`src/rtl/rl_ram_1rw_arbiter.sv`:
```
// Two-master arbiter in front of a single-port 1RW RAM with one-cycle read return.
// Define RL_RAM_ARB_FIXED_PRIO_EN for fixed port-0 priority instead of round-robin.
module rl_ram_1rw_arbiter #(
   parameter  int ABITS = 10,
   parameter  int DBITS = 32,
   localparam int BBITS = (DBITS + 7) / 8
) (
   input  logic             clk,
   input  logic             rstn,
   input  logic             p0_req,
   output logic             p0_gnt,
   input  logic [ABITS-1:0] p0_addr,
   input  logic             p0_we,
   input  logic [BBITS-1:0] p0_be,
   input  logic [DBITS-1:0] p0_din,
   output logic             p0_rvalid,
   output logic [DBITS-1:0] p0_dout,
   input  logic             p1_req,
   output logic             p1_gnt,
   input  logic [ABITS-1:0] p1_addr,
   input  logic             p1_we,
   input  logic [BBITS-1:0] p1_be,
   input  logic [DBITS-1:0] p1_din,
   output logic             p1_rvalid,
   output logic [DBITS-1:0] p1_dout,
   output logic [ABITS-1:0] ram_addr,
   output logic             ram_we,
   output logic [BBITS-1:0] ram_be,
   output logic [DBITS-1:0] ram_din,
   input  logic [DBITS-1:0] ram_dout
);

   logic w_gnt0;
   logic w_gnt1;
   logic w_rd_xfer;
   logic r_rd_pend;
   logic r_rd_port;

`ifdef RL_RAM_ARB_FIXED_PRIO_EN
   assign w_gnt0 = p0_req;
   assign w_gnt1 = p1_req & ~p0_req;
`else
   // r_last holds the most recently granted port; the other one wins a tie.
   logic r_last;

   assign w_gnt0 = p0_req & (~p1_req | r_last);
   assign w_gnt1 = p1_req & (~p0_req | ~r_last);

   always_ff @(posedge clk or negedge rstn) begin
      if (!rstn) begin
         r_last <= 1'b1;
      end else if (w_gnt0) begin
         r_last <= 1'b0;
      end else if (w_gnt1) begin
         r_last <= 1'b1;
      end
   end
`endif

   assign p0_gnt = w_gnt0;
   assign p1_gnt = w_gnt1;

   // Idle cycles steer port 0 to the RAM so its inputs never float.
   assign ram_addr = w_gnt1 ? p1_addr : p0_addr;
   assign ram_be   = w_gnt1 ? p1_be   : p0_be;
   assign ram_din  = w_gnt1 ? p1_din  : p0_din;
   assign ram_we   = (w_gnt0 & p0_we) | (w_gnt1 & p1_we);

   assign w_rd_xfer = (w_gnt0 & ~p0_we) | (w_gnt1 & ~p1_we);

   always_ff @(posedge clk or negedge rstn) begin
      if (!rstn) begin
         r_rd_pend <= 1'b0;
         r_rd_port <= 1'b0;
      end else begin
         r_rd_pend <= w_rd_xfer;
         if (w_rd_xfer) begin
            r_rd_port <= w_gnt1;
         end
      end
   end

   assign p0_rvalid = r_rd_pend & ~r_rd_port;
   assign p1_rvalid = r_rd_pend &  r_rd_port;
   assign p0_dout   = ram_dout;
   assign p1_dout   = ram_dout;

endmodule

```
`config.mk`:
```
export PLATFORM = ihp-sg13g2
export DESIGN_NAME = rl_ram_1rw_arbiter
export DESIGN_NICKNAME = d
export VERILOG_FILES = /design/src/rtl/rl_ram_1rw_arbiter.sv
export SDC_FILE = /design/constraint.sdc
export NUM_CORES = 1
export LEC_CHECK = 0
export BUFFER_PORTS_ARGS = -buffer_cell sg13g2_buf_2
export CORE_AREA = 22 22 101 104
export DETAILED_ROUTE_END_ITERATION = 8
export DIE_AREA = 0 0 123 126
export GPL_ROUTABILITY_DRIVEN = 0
export GPL_TIMING_DRIVEN = 0
export PLACE_DENSITY = 0.86
export SLEW_MARGIN = 30
export SYNTH_ARGS = -nofsm -noshare
export SYNTH_HDL_FRONTEND = slang
export SYNTH_SLANG_ARGS = --single-unit
export TNS_END_PERCENT = 100
```
`constraint.sdc`:
```
create_clock -name clk -period 2.94 [get_ports clk]
set_clock_uncertainty 0.15 [all_clocks]
set_input_delay 0.441 -clock clk [delete_from_list [all_inputs] [get_ports clk]]
set_output_delay 0.441 -clock clk [all_outputs]
set_load 0.02 [all_outputs]
```
==> results of run 1 <==
power by group:
group	total, W	internal, W	switching [W]
logic	0.000296	0.000153	0.000143
clock network	0.0000522	0.0000380	0.0000141
registers	0.0000645	0.0000617	0.00000272
final cells by class:
cell class	instances	area [um2]	share of cell area, %
clock buffer	3	43.55	1.181
sequential	3	147.0	3.984
multi-input combinational	61	978.0	26.51
buffer	69	538.9	14.61
timing repair buffer	217	1960	53.12
inverter	3	16.33	0.4427
clock inverter	1	5.443	0.1476
Yosys cell counts:
| cell type | number |
|---|---|
| dfrbpq_1 | 3 |
| mux2_1 | 46 |
| o21ai_1 | 4 |
| nand3b_1 | 1 |
| nand2_2 | 1 |
| buf_8 | 2 |
| buf_1 | 64 |
| nand2_1 | 1 |
| buf_2 | 3 |
| inv_1 | 3 |
| a21o_1 | 1 |
| nand2b_1 | 1 |
| a21oi_1 | 2 |
| nor2b_1 | 1 |
| and2_1 | 2 |
| nand3_1 | 1 |
stage by stage:
step / cells / hold slack, ps / power (W) / utilization (%)
after CTS: 357 / 168.5 / 0.0004159 / 59.03
after global routing: 357 / 187.9 / 0.0004334 / 59.03
after floorplan: 136 / 129.8 / 0.0002226 / -
after detailed placement: 353 / 161.0 / 0.0003619 / 58.25
final: 357 / 165.5 / 0.0004124 / 59.03
after global placement: 348 / 152.2 / 0.0003555 / 57.67
flip-flops by register name (all words and copies together), names as in the netlist:
| name | cells |
|---|---|
| r_last | 1 |
| r_rd_pend | 1 |
| r_rd_port | 1 |
critical path, stage by stage:
cell      delay [ps]
buf_2             70
nand2b_1          90
nand2_2           80
buf_8             80
buf_1            210
buf_8            140
buf_1            180
mux2_1           200
buf_2            100
logic make-up after synthesis:
group / synth area share [%]
compound gates: 3.996
mux: 49.68
simple gates: 4.536
buf+inv: 33.05
flops: 8.747
layout by cell type (no fill, tap or decap):
| cell type | netlist | layout |
|---|---|---|
| mux2_1 | 46 | 46 |
| dfrbpq_1 | 3 | 3 |
| buf_1 | 64 | 69 |
| buf_8 | 2 | 2 |
| nor2b_1 | 1 | 1 |
| nand3b_1 | 1 | 1 |
| inv_1 | 3 | 4 |
| a21o_1 | 1 | 1 |
| nand3_1 | 1 | 1 |
| buf_2 | 3 | 215 |
| nand2b_1 | 1 | 1 |
| nand2_1 | 1 | 1 |
| nand2_2 | 1 | 1 |
| o21ai_1 | 4 | 4 |
| a21oi_1 | 2 | 2 |
| buf_4 | 0 | 3 |
| and2_1 | 2 | 2 |
path summary, 6_finish.rpt:
kind | slack, ps | endpoint | from | cells after the start
setup / recovery | 750 | ram_din[28] | p0_req | 9
hold / removal | 170 | r_rd_port$_DFFE_PN0P_ | r_rd_port$_DFFE_PN0P_ | 2
setup reg to reg | 1570 | r_rd_pend$_DFF_PN0_ | r_last$_DFFE_PN1P_ | 7
hold reg to reg | 170 | r_rd_port$_DFFE_PN0P_ | r_rd_port$_DFFE_PN0P_ | 2
max in group asynchronous | 2300 | r_rd_pend$_DFF_PN0_ | rstn | 1
min in group asynchronous | 320 | r_rd_port$_DFFE_PN0P_ | rstn | 1
metal layers:
metal   wire length (um)  track usage [%]
Metal5                 0                0
Metal4                83                0
Metal3              4037            12.46
Metal2              6835            25.30
==> results.md, run 1 <==
- Share of Yosys cell area claimed by the top area cell type: 49.68%
- Slew of the pin with the lowest slew margin: 232.9 ps
- Number of tapcells: 0
- Post-cts repair resize count: 0
- Outcome: completed
- Number of setup buffers added after CTS: 0
- CP arrival: 1590 ps
- Pwr dens: 111.8 nW/um2
- Die Width: 123 um
- Layout filler cell count: 359
- Fin crit period: 2185 ps
- Setup violators final: 0
- Post-synthesis cell type with the largest combined area: mux2_1
- Initial detailed-routing violation count: 70
- Pre-CTS setup slack: 753.9 ps
- Layout cell share with drive strength beyond 1: 61.90%
- Total CTS buffers: 3
- Total of flip-flops plus latches after synthesis: 3
- First-pass GRT wire length: 14280 um
- Post-route clock period utilization: 74.32%
- Residual antenna-violating net count after detailed routing: 0
- TritonCTS clock tree: built
- Via total after detailed routing: 1500
- Overall Global Routing Usage: 8.983%
- Post-synthesis cell area: 1680 um2
- Number of top-level design ports: 245
- Achievable Freq: 0.4577 GHz
- Relative slew slack: 90.71%
- Average wire length per cell after detail routing: 30.69 um
- Clock latency reported for the late side of the worst-skew pair: 150 ps
- CTS root buf: buf_4
- Initial antenna violation count: 0
- Synth Warn #: 1
- Height of the die: 126 um
- Area Overhead vs Synth: 119.5%
- DR pass1 iterations: 4
- Deepest level of the CTS H-tree: 1
- Fin area: 3689 um2
- Final HPWL from detailed placement: 10380 um
- Critical Path Source Type: input port
- Via count of the first global-routing pass: 1543
- Placed Area: 3640 um2
- Clock slew at the register clock pins of the worst setup and hold paths: 30 ps
- Starting utilization of the core area: 26.89%
- Max Buffers Root-to-Sink: 2
- Peak supply drop: 1.365 mV
- Vias per inst: 4.202
- Classification of the worst-slack hold path: register to register
- Floorplan Core Area: 6249 um2
- Pins over their fanout limit: 0
- Total routed wirelength: 10960 um
- Global-route congestion overflow total: 0
- Worst Setup Path Type: input port to primary output
- Syn Nets: 266
- Largest cells by area after synthesis: mux2_1, buf_1, dfrbpq_1, buf_8, o21ai_1
- Final slew viol count: 0
- Count of cell types in the netlist: 16
- Final nets: 488
- Max Cap Violations: 0
- DRC Markers: 0
- Pin count of the biggest net entering global routing: 9
- Clock tree sinks: 3
- Area of the die: 15500 um2
- Sequential cell area fraction in the yosys report: 8.747%
- Post-cts hold buffer count: 0
- Instance count of the mapped netlist: 136
- Mean post-synth cell area: 12.35 um2
- Total negative slack: 0 ps
- Setup repair after global routing missed its margin: false
- Number of standard-cell rows in the floorplan: 21
- Final Hold Violating Endpoints: 0
- Number of inserted diodes: 0
- Capturing element type of the critical path: primary output
- Worst Path Max Fanout: 8
- Fin worst setup slack: 754.9 ps
- Leakage power: 193.2 nW
- Critical path data required time: 2350 ps
- Number of I/O port buffers: 212
No activity file was read; power rests on OpenSTA's default activity.
==> inputs of run 2 (changes only) <==
--- a/config.mk
+++ b/config.mk
@@ -6,12 +6,12 @@
 export NUM_CORES = 1
 export LEC_CHECK = 0
 export BUFFER_PORTS_ARGS = -buffer_cell sg13g2_buf_2
-export CORE_AREA = 22 22 101 104
+export CORE_AREA = 22 22 104 107
 export DETAILED_ROUTE_END_ITERATION = 8
-export DIE_AREA = 0 0 123 126
+export DIE_AREA = 0 0 126 129
 export GPL_ROUTABILITY_DRIVEN = 0
 export GPL_TIMING_DRIVEN = 0
-export PLACE_DENSITY = 0.86
+export PLACE_DENSITY = 0.81
 export SLEW_MARGIN = 30
 export SYNTH_ARGS = -nofsm -noshare
 export SYNTH_HDL_FRONTEND = slang
==> constraint.sdc (replaced) <==
create_clock -name clk -period 2.28 [get_ports clk]
set_clock_uncertainty 0.15 [all_clocks]
set_input_delay 0.342 -clock clk [delete_from_list [all_inputs] [get_ports clk]]
set_output_delay 0.342 -clock clk [all_outputs]
set_load 0.02 [all_outputs]
==> results.md, run 2 (synthesized netlist as in run 1, its figures left out) <==
- Grt Metal3 use: 12.79% (was 12.46%)
- Outcome: completed (unchanged)
- Deepest level of the CTS H-tree: 1 (unchanged)
- Critical Path Source Type: input port (unchanged)
- Capturing element type of the critical path: primary output (unchanged)
- CTS root buf: buf_4 (unchanged)
- Hold path depth: 2 (unchanged)
- Number of cells on the critical path: 9 (unchanged)
- Vias per inst: 4.168 (was 4.202)
- Clock latency reported for the late side of the worst-skew pair: 150 ps (about the same)
- Area of the die: 16250 um2 (was 15500 um2)
- Number of inserted diodes: 0 (unchanged)
- First-pass GRT wire length: 13560 um (was 14280 um)
- Layout cell share with drive strength beyond 1: 61.90% (unchanged)
- Count of cells along the worst register-to-register path: 7 (unchanged)
- GR peak layer: Metal2 (unchanged)
- Pins over their fanout limit: 0 (unchanged)
- Ordered list of cells on the worst path: buf_2 > nand2b_1 > nand2_2 > buf_8 > buf_1 > buf_8 > buf_1 > mux2_1 > buf_2 (unchanged)
- Metal2 Resource Use GR: 20.76% (was 25.30%)
- Fin crit period: 1990 ps
- Initial detailed-routing violation count: 44 (was 70)
- Total routed wirelength: 10500 um (was 10960 um)
- Starting utilization of the core area: 24.76% (was 26.89%)
- DR pass1 iterations: 4 (unchanged)
- Number of setup buffers added after CTS: 0 (unchanged)
- Residual antenna-violating net count after detailed routing: 0 (unchanged)
- Final HPWL from detailed placement: 9895 um (was 10380 um)
- Clock power frac: 12.9% (was 12.7%)
- Launch point of the worst reg-to-reg path: r_last$_DFFE_PN1P_ (unchanged)
- Max Buffers Root-to-Sink: 2 (unchanged)
- Height of the die: 129 um (was 126 um)
- Area Overhead vs Synth: 119.5% (unchanged)
- Slew of the pin with the lowest slew margin: 239.0 ps (was 232.9 ps)
- Biggest regs: r_last x1, r_rd_pend x1, r_rd_port x1 (unchanged)
- Number of tapcells: 0 (unchanged)
- Int Pwr: 0.0003256 W (was 0.0002525 W)
- Relative slew slack: 90.47% (was 90.71%)
- Setup repair after global routing missed its margin: false (unchanged)
- Final nets: 488 (unchanged)
- Pin count of the biggest net entering global routing: 9 (unchanged)
- Most common cell after layout, fill and taps aside: buf_2 (unchanged)
- Average wire length per cell after detail routing: 29.41 um (was 30.69 um)
- Share of total power in combinational logic: 71.4% (was 71.7%)
- Final slew viol count: 0 (unchanged)
- Worst Setup Path Type: input port to primary output (unchanged)
- Post-route clock period utilization: 87.28%
- Setup violators final: 0 (unchanged)
- DRC Markers: 0 (unchanged)
- Max Cap Violations: 0 (unchanged)
- Floorplan Core Area: 6786 um2 (was 6249 um2)
- Launch point of the worst hold path: r_rd_port$_DFFE_PN0P_ (unchanged)
- Via count of the first global-routing pass: 1581 (was 1543)
- Overall Global Routing Usage: 8.110% (was 8.983%)
- Pwr dens: 144.0 nW/um2 (was 111.8 nW/um2)
- Worst Path Max Fanout: 8 (unchanged)
- Clock slew at the register clock pins of the worst setup and hold paths: 30 ps (about the same)
- Slowest stage cell on the critical path: mux2_1 (was buf_1)
- Bufs and invs on worst path: 6 (unchanged)
- Leakage power: 225.7 nW (was 193.2 nW)
- Post-cts hold buffer count: 0 (unchanged)
- Share of total power consumed by net switching: 38.67% (was 38.72%)
- Number of standard-cell rows in the floorplan: 22 (was 21)
- Top cell family by delay on the critical path: buffers and inverters (unchanged)
- Number of top-level design ports: 245 (unchanged)
- Number of I/O port buffers: 212 (unchanged)
- Clock tree sinks: 3 (unchanged)
- Worst R2R Setup Slack: 920 ps (was 1570 ps)
- Critical path data required time: 1790 ps (was 2350 ps)
- Total negative slack: 0 ps (unchanged)
- Reg power frac: 15.7% (was 15.6%)
- Hold-critical path endpoint: r_rd_port$_DFFE_PN0P_ (unchanged)
- Switching Power: 0.0002055 W (was 0.0001597 W)
- Peak supply drop: 1.002 mV (was 1.365 mV)
- CP peak stage delay: 210 ps (about the same)
- Initial antenna violation count: 0 (unchanged)
- Via total after detailed routing: 1488 (was 1500)
- Post-cts repair resize count: 0 (unchanged)
- End of the worst register-to-register path: r_rd_pend$_DFF_PN0_ (unchanged)
- Metal4 demand-to-capacity share in global routing: 0% (unchanged)
- Most frequent cells in the layout: buf_2, buf_1, mux2_1, inv_1, o21ai_1 (unchanged)
- Final Hold Violating Endpoints: 0 (unchanged)
- Achievable Freq: 0.5025 GHz
- Classification of the worst-slack hold path: register to register (unchanged)
- Worst hold slack: 165.6 ps (was 165.5 ps)
- TritonCTS clock tree: built (unchanged)
- Die Width: 126 um (was 123 um)
- Total CTS buffers: 3 (unchanged)
- Global-route congestion overflow total: 0 (unchanged)
- CP arrival: 1500 ps (was 1590 ps)
[run 2: worst max path at each step]
stage / from / end / slack, ps
after floorplan: p0_req / ram_addr[6] / 940
after global placement: p0_req / ram_din[21] / 680
after detailed placement: p0_req / ram_din[26] / 260
after CTS: p0_req / ram_din[26] / 260
after global routing: p0_req / ram_din[26] / 190
final: p0_req / ram_din[26] / 290
[run 2: through the flow]
step	util, %	setup WS, ps	std cells	cell area [um2]	power (W)
final	54.36	290.1	357	3689	0.0005313
after global routing	54.36	192.0	357	3689	0.0005584
after CTS	54.36	262.3	357	3689	0.0005356
after detailed placement	53.64	264.2	353	3640	0.0004649
after global placement	53.10	677.5	348	3603	0.0004565
after floorplan	-	935.4	136	1680	0.0002870
[run 2: cell type report]
class,instances,area (um2)
Fill cell,414,3097
Clock buffer,3,43.55
Sequential cell,3,147.0
Buffer,69,538.9
Inverter,3,16.33
Clock inverter,1,5.443
Timing Repair Buffer,217,1960
Multi-Input combinational cell,61,978.0
[run 2: power groups by stage]
stage | combinational, W | sequential, W | clock (W)
2_1_floorplan | 0.000204 | 0.0000826 | 0
3_3_place_gp | 0.000373 | 0.0000836 | 0
6_report | 0.000380 | 0.0000832 | 0.0000685
4_1_cts | 0.000383 | 0.0000832 | 0.0000698
3_5_place_dp | 0.000381 | 0.0000837 | 0
5_1_grt | 0.000400 | 0.0000841 | 0.0000746
[run 2: worst reg2reg max path: stages (launching register included)]
cell and delay [ps]:
dfrbpq_1 210, nand2b_1 100, nand2_2 100, buf_8 100, buf_1 180, buf_8 130
buf_1 150, o21ai_1 120
[run 2: per-layer routing]
| metal | vias up | wire (um) | share of wire (%) |
|---|---|---|---|
| Metal5 | - | 0 | 0 |
| Metal3 | 8 | 4477 | 43 |
| Metal1 | 837 | - | - |
| Metal4 | 0 | 25 | 0.24 |
| Metal2 | 643 | 5995 | 57 |
==> inputs of run 3 (changes only) <==
--- a/config.mk
+++ b/config.mk
@@ -5,13 +5,14 @@
 export SDC_FILE = /design/constraint.sdc
 export NUM_CORES = 1
 export LEC_CHECK = 0
+export ABC_AREA = 1
 export BUFFER_PORTS_ARGS = -buffer_cell sg13g2_buf_2
-export CORE_AREA = 22 22 104 107
+export CORE_AREA = 22 22 106 109
 export DETAILED_ROUTE_END_ITERATION = 8
-export DIE_AREA = 0 0 126 129
+export DIE_AREA = 0 0 128 131
 export GPL_ROUTABILITY_DRIVEN = 0
 export GPL_TIMING_DRIVEN = 0
-export PLACE_DENSITY = 0.81
+export PLACE_DENSITY = 0.82
 export SLEW_MARGIN = 30
 export SYNTH_ARGS = -nofsm -noshare
 export SYNTH_HDL_FRONTEND = slang
==> results.md, run 3 <==
- Outcome: completed (unchanged)
- Deepest level of the CTS H-tree: 1 (unchanged)
- Number of cells on the critical path: 10 (was 9)
- Count of cells along the worst register-to-register path: 4 (was 7)
- Critical path endpoint: ram_din[20] (was ram_din[26])
- Pins over their fanout limit: 0 (unchanged)
- Number of I/O port buffers: 212 (unchanged)
- Vias per inst: 4.180 (was 4.168)
- Clock latency reported for the late side of the worst-skew pair: 160 ps (was 150 ps)
- Setup repair after global routing missed its margin: false (unchanged)
- Number of standard-cell rows in the floorplan: 22 (unchanged)
- Number of inserted diodes: 0 (unchanged)
- Leakage power: 212.1 nW (was 225.7 nW)
- CTS root buf: buf_4 (unchanged)
- Total power consumption of the routed design: 0.0005326 W (was 0.0005313 W)
- Layout cell share with drive strength beyond 1: 49.24% (was 61.90%)
- Post-synthesis share of cell area spent on and, or, nand and nor gates: 20.61% (was 4.536%)
- Post-synthesis cell area: 1972 um2 (was 1680 um2)
- Classification of the worst-slack hold path: register to register (unchanged)
- Instance count of the mapped netlist: 235 (was 136)
- Non-Filler Instances: 461 (was 357)
- Overall Global Routing Usage: 8.701% (was 8.110%)
- Capturing element type of the critical path: primary output (unchanged)
- Post-cts repair resize count: 0 (unchanged)
- Final Hold Violating Endpoints: 0 (unchanged)
- Compound-Gate Fraction of Synth Area: 23.46% (was 3.996%)
- Number of setup buffers added after CTS: 0 (unchanged)
- Pwr dens: 132.6 nW/um2 (was 144.0 nW/um2)
- Setup violators final: 0 (unchanged)
- Post-synthesis cell type with the largest combined area: buf_1 (was mux2_1)
- Peak supply drop: 1.901 mV (was 1.002 mV)
- DR pass1 iterations: 4 (unchanged)
- Count of cell types in the netlist: 13 (was 16)
- CP arrival: 1450 ps (was 1500 ps)
- Ordered list of cells on the worst path: buf_2 > nand2_1 > nand2_2 > buf_8 > buf_1 > buf_8 > buf_1 > nand2_1 > o21ai_1 > buf_2 (was buf_2 > nand2b_1 > nand2_2 > buf_8 > buf_1 > buf_8 > buf_1 > mux2_1 > buf_2)
- Global-route congestion overflow total: 0 (unchanged)
- Cell with the most instances after synthesis: buf_1 (unchanged)
- Residual antenna-violating net count after detailed routing: 0 (unchanged)
- Synth Warn #: 1 (unchanged)
- Initial antenna violation count: 0 (unchanged)
- Worst Setup Path Type: input port to primary output (unchanged)
- Via total after detailed routing: 1927 (was 1488)
- Total of flip-flops plus latches after synthesis: 3 (unchanged)
- Total CTS buffers: 3 (unchanged)
- Most common cell after layout, fill and taps aside: buf_2 (unchanged)
- Critical Path Source Type: input port (unchanged)
- Launch point of the worst hold path: r_rd_port$_DFFE_PN0P_ (unchanged)
- Sequential cell area fraction in the yosys report: 7.452% (was 8.747%)
- Relative slew slack: 88.30% (was 90.47%)
- Total routed wirelength: 11420 um (was 10500 um)
- Metal4 WL post-DR: 232 um (was 25 um)
- Area of the die: 16770 um2 (was 16250 um2)
- Worst hold slack: 156.8 ps (was 165.6 ps)
- Fin crit period: 1939 ps (was 1990 ps)
- Metal3 WL post-DR: 4823 um (was 4477 um)
- Slew of the pin with the lowest slew margin: 293.3 ps (was 239.0 ps)
- Share of Yosys cell area claimed by the top area cell type: 23.55% (was 49.68%)
- Worst R2R Setup Slack: 1540 ps (was 920 ps)
- Floorplan Core Area: 6946 um2 (was 6786 um2)
- Initial detailed-routing violation count: 70 (was 44)
- Final HPWL from detailed placement: 10660 um (was 9895 um)
- TritonCTS clock tree: built (unchanged)
- List of most frequent post-synthesis cells: buf_1, inv_1, nand2_1, o21ai_1, buf_8 (was buf_1, mux2_1, o21ai_1)
- Pin count of the biggest net entering global routing: 9 (unchanged)
- Multiplexer area fraction after synthesis: 0% (was 49.68%)
- Largest cells by area after synthesis: buf_1, o21ai_1, nand2_1, inv_1, buf_8 (was mux2_1, buf_1, dfrbpq_1, buf_8, o21ai_1)
- Max Buffers Root-to-Sink: 2 (unchanged)
- End of the worst register-to-register path: r_rd_port$_DFFE_PN0P_ (was r_rd_pend$_DFF_PN0_)
- Achievable Freq: 0.5158 GHz (was 0.5025 GHz)
- Clock tree sinks: 3 (unchanged)
- Biggest regs: r_last x1, r_rd_pend x1, r_rd_port x1 (unchanged)
- Most frequent cells in the layout: buf_2, buf_1, inv_1, nand2_1, o21ai_1 (was buf_2, buf_1, mux2_1, inv_1, o21ai_1)
- Via count of the first global-routing pass: 1863 (was 1581)
- Total area of multi-input combinational cells: 869.1 um2 (was 978.0 um2)
- Layout filler cell count: 436 (was 414)
- Bufs and invs on worst path: 6 (unchanged)
- Main flop type after synthesis: dfrbpq_1 (unchanged)
- Post-route clock period utilization: 85.04% (was 87.28%)
- Area share of xor/xnor cells in the synthesized design: 0% (unchanged)
- Metal2 layer wirelength in the final routing: 6354 um (was 5995 um)
- Worst Path Max Fanout: 8 (unchanged)
- Max Cap Violations: 0 (unchanged)
- Final slew viol count: 0 (unchanged)
- Height of the die: 131 um (was 129 um)
- DRC Markers: 0 (unchanged)
- First-pass GRT wire length: 15190 um (was 13560 um)
- Die Width: 128 um (was 126 um)
- CP peak stage delay: 250 ps (was 210 ps)
- Mean post-synth cell area: 8.393 um2 (was 12.35 um2)
- Starting utilization of the core area: 28.40% (was 24.76%)
- Clock slew at the register clock pins of the worst setup and hold paths: 30 ps (about the same)
- Average wire length per cell after detail routing: 24.76 um (was 29.41 um)
- Critical path data required time: 1790 ps (about the same)
- Top cell family by delay on the critical path: buffers and inverters (unchanged)
- Number of tapcells: 0 (unchanged)
- Post-cts hold buffer count: 0 (unchanged)
- Total negative slack: 0 ps (unchanged)
- Crit path launch: p0_req (unchanged)
- Final nets: 592 (was 488)
- Share of the core filled with cells in the final layout: 57.84% (was 54.36%)
- Syn Nets: 365 (was 266)
- Number of top-level design ports: 245 (unchanged)
- Register cell area after layout: 147.0 um2 (unchanged)
- Slowest stage cell on the critical path: buf_1 (was mux2_1)
- Launch point of the worst reg-to-reg path: r_last$_DFFE_PN1P_ (unchanged)
- Area Overhead vs Synth: 103.7% (was 119.5%)
- DP Cell Count: 457 (was 353)
- Main combinational cell family by area after synthesis: buffers and inverters (was multiplexers)
==> run 3: kinds of logic after synthesis <==
logic type,count (synthesis)
flops,3
buf+inv,126
simple gates,55
compound gates,51
==> run 3: final cells by class <==
class / instances / share of cell area (%)
clock inverters: 1 / 0.1355
repair buffers: 222 / 49.68
multi-input cells: 106 / 21.64
flip-flops and latches: 3 / 3.659
clock buffers: 3 / 1.084
inverters: 52 / 7.091
plain buffers: 74 / 16.71
==> run 3: worst min path at each step <==
| stage | slack, ps | endpoint | cells past startpoint |
|---|---|---|---|
| floorplan | 130 | r_rd_port$_DFFE_PN0P_ | 2 |
| global placement | 150 | r_rd_port$_DFFE_PN0P_ | 2 |
| detailed placement | 150 | r_rd_port$_DFFE_PN0P_ | 2 |
| CTS | 160 | r_rd_port$_DFFE_PN0P_ | 2 |
| global route | 180 | r_rd_port$_DFFE_PN0P_ | 2 |
| finish | 160 | r_rd_port$_DFFE_PN0P_ | 2 |
==> run 3: metrics by stage <==
stage	worst slack (ps)	cell area, um2
2_1_floorplan	954.9	1972
3_3_place_gp	805.8	3896
3_5_place_dp	315.1	3968
4_1_cts	300.1	4017
5_1_grt	211.1	4017
6_report	341.2	4017
==> run 3: where the power goes <==
part	switching (W)	total (W)	internal [W]
sequential	0.00000212	0.0000799	0.0000778
combinational	0.000207	0.000383	0.000176
clock	0.0000205	0.0000697	0.0000491
==> run 3: routing by layer <==
layer	share of wire [%]	vias to the layer above	GRT usage, %
Metal1	-	1089	-
Metal4	2.0	2	0
Metal2	56	794	22.77
Metal5	0.026	-	0
Metal3	42	42	13.07
==> run 3: worst reg2reg max path: stages, from the launching register on <==
cell and delay [ps]:
dfrbpq_1 190, inv_2 40, nand2_1 50, nand3_1 100
a21oi_1 80
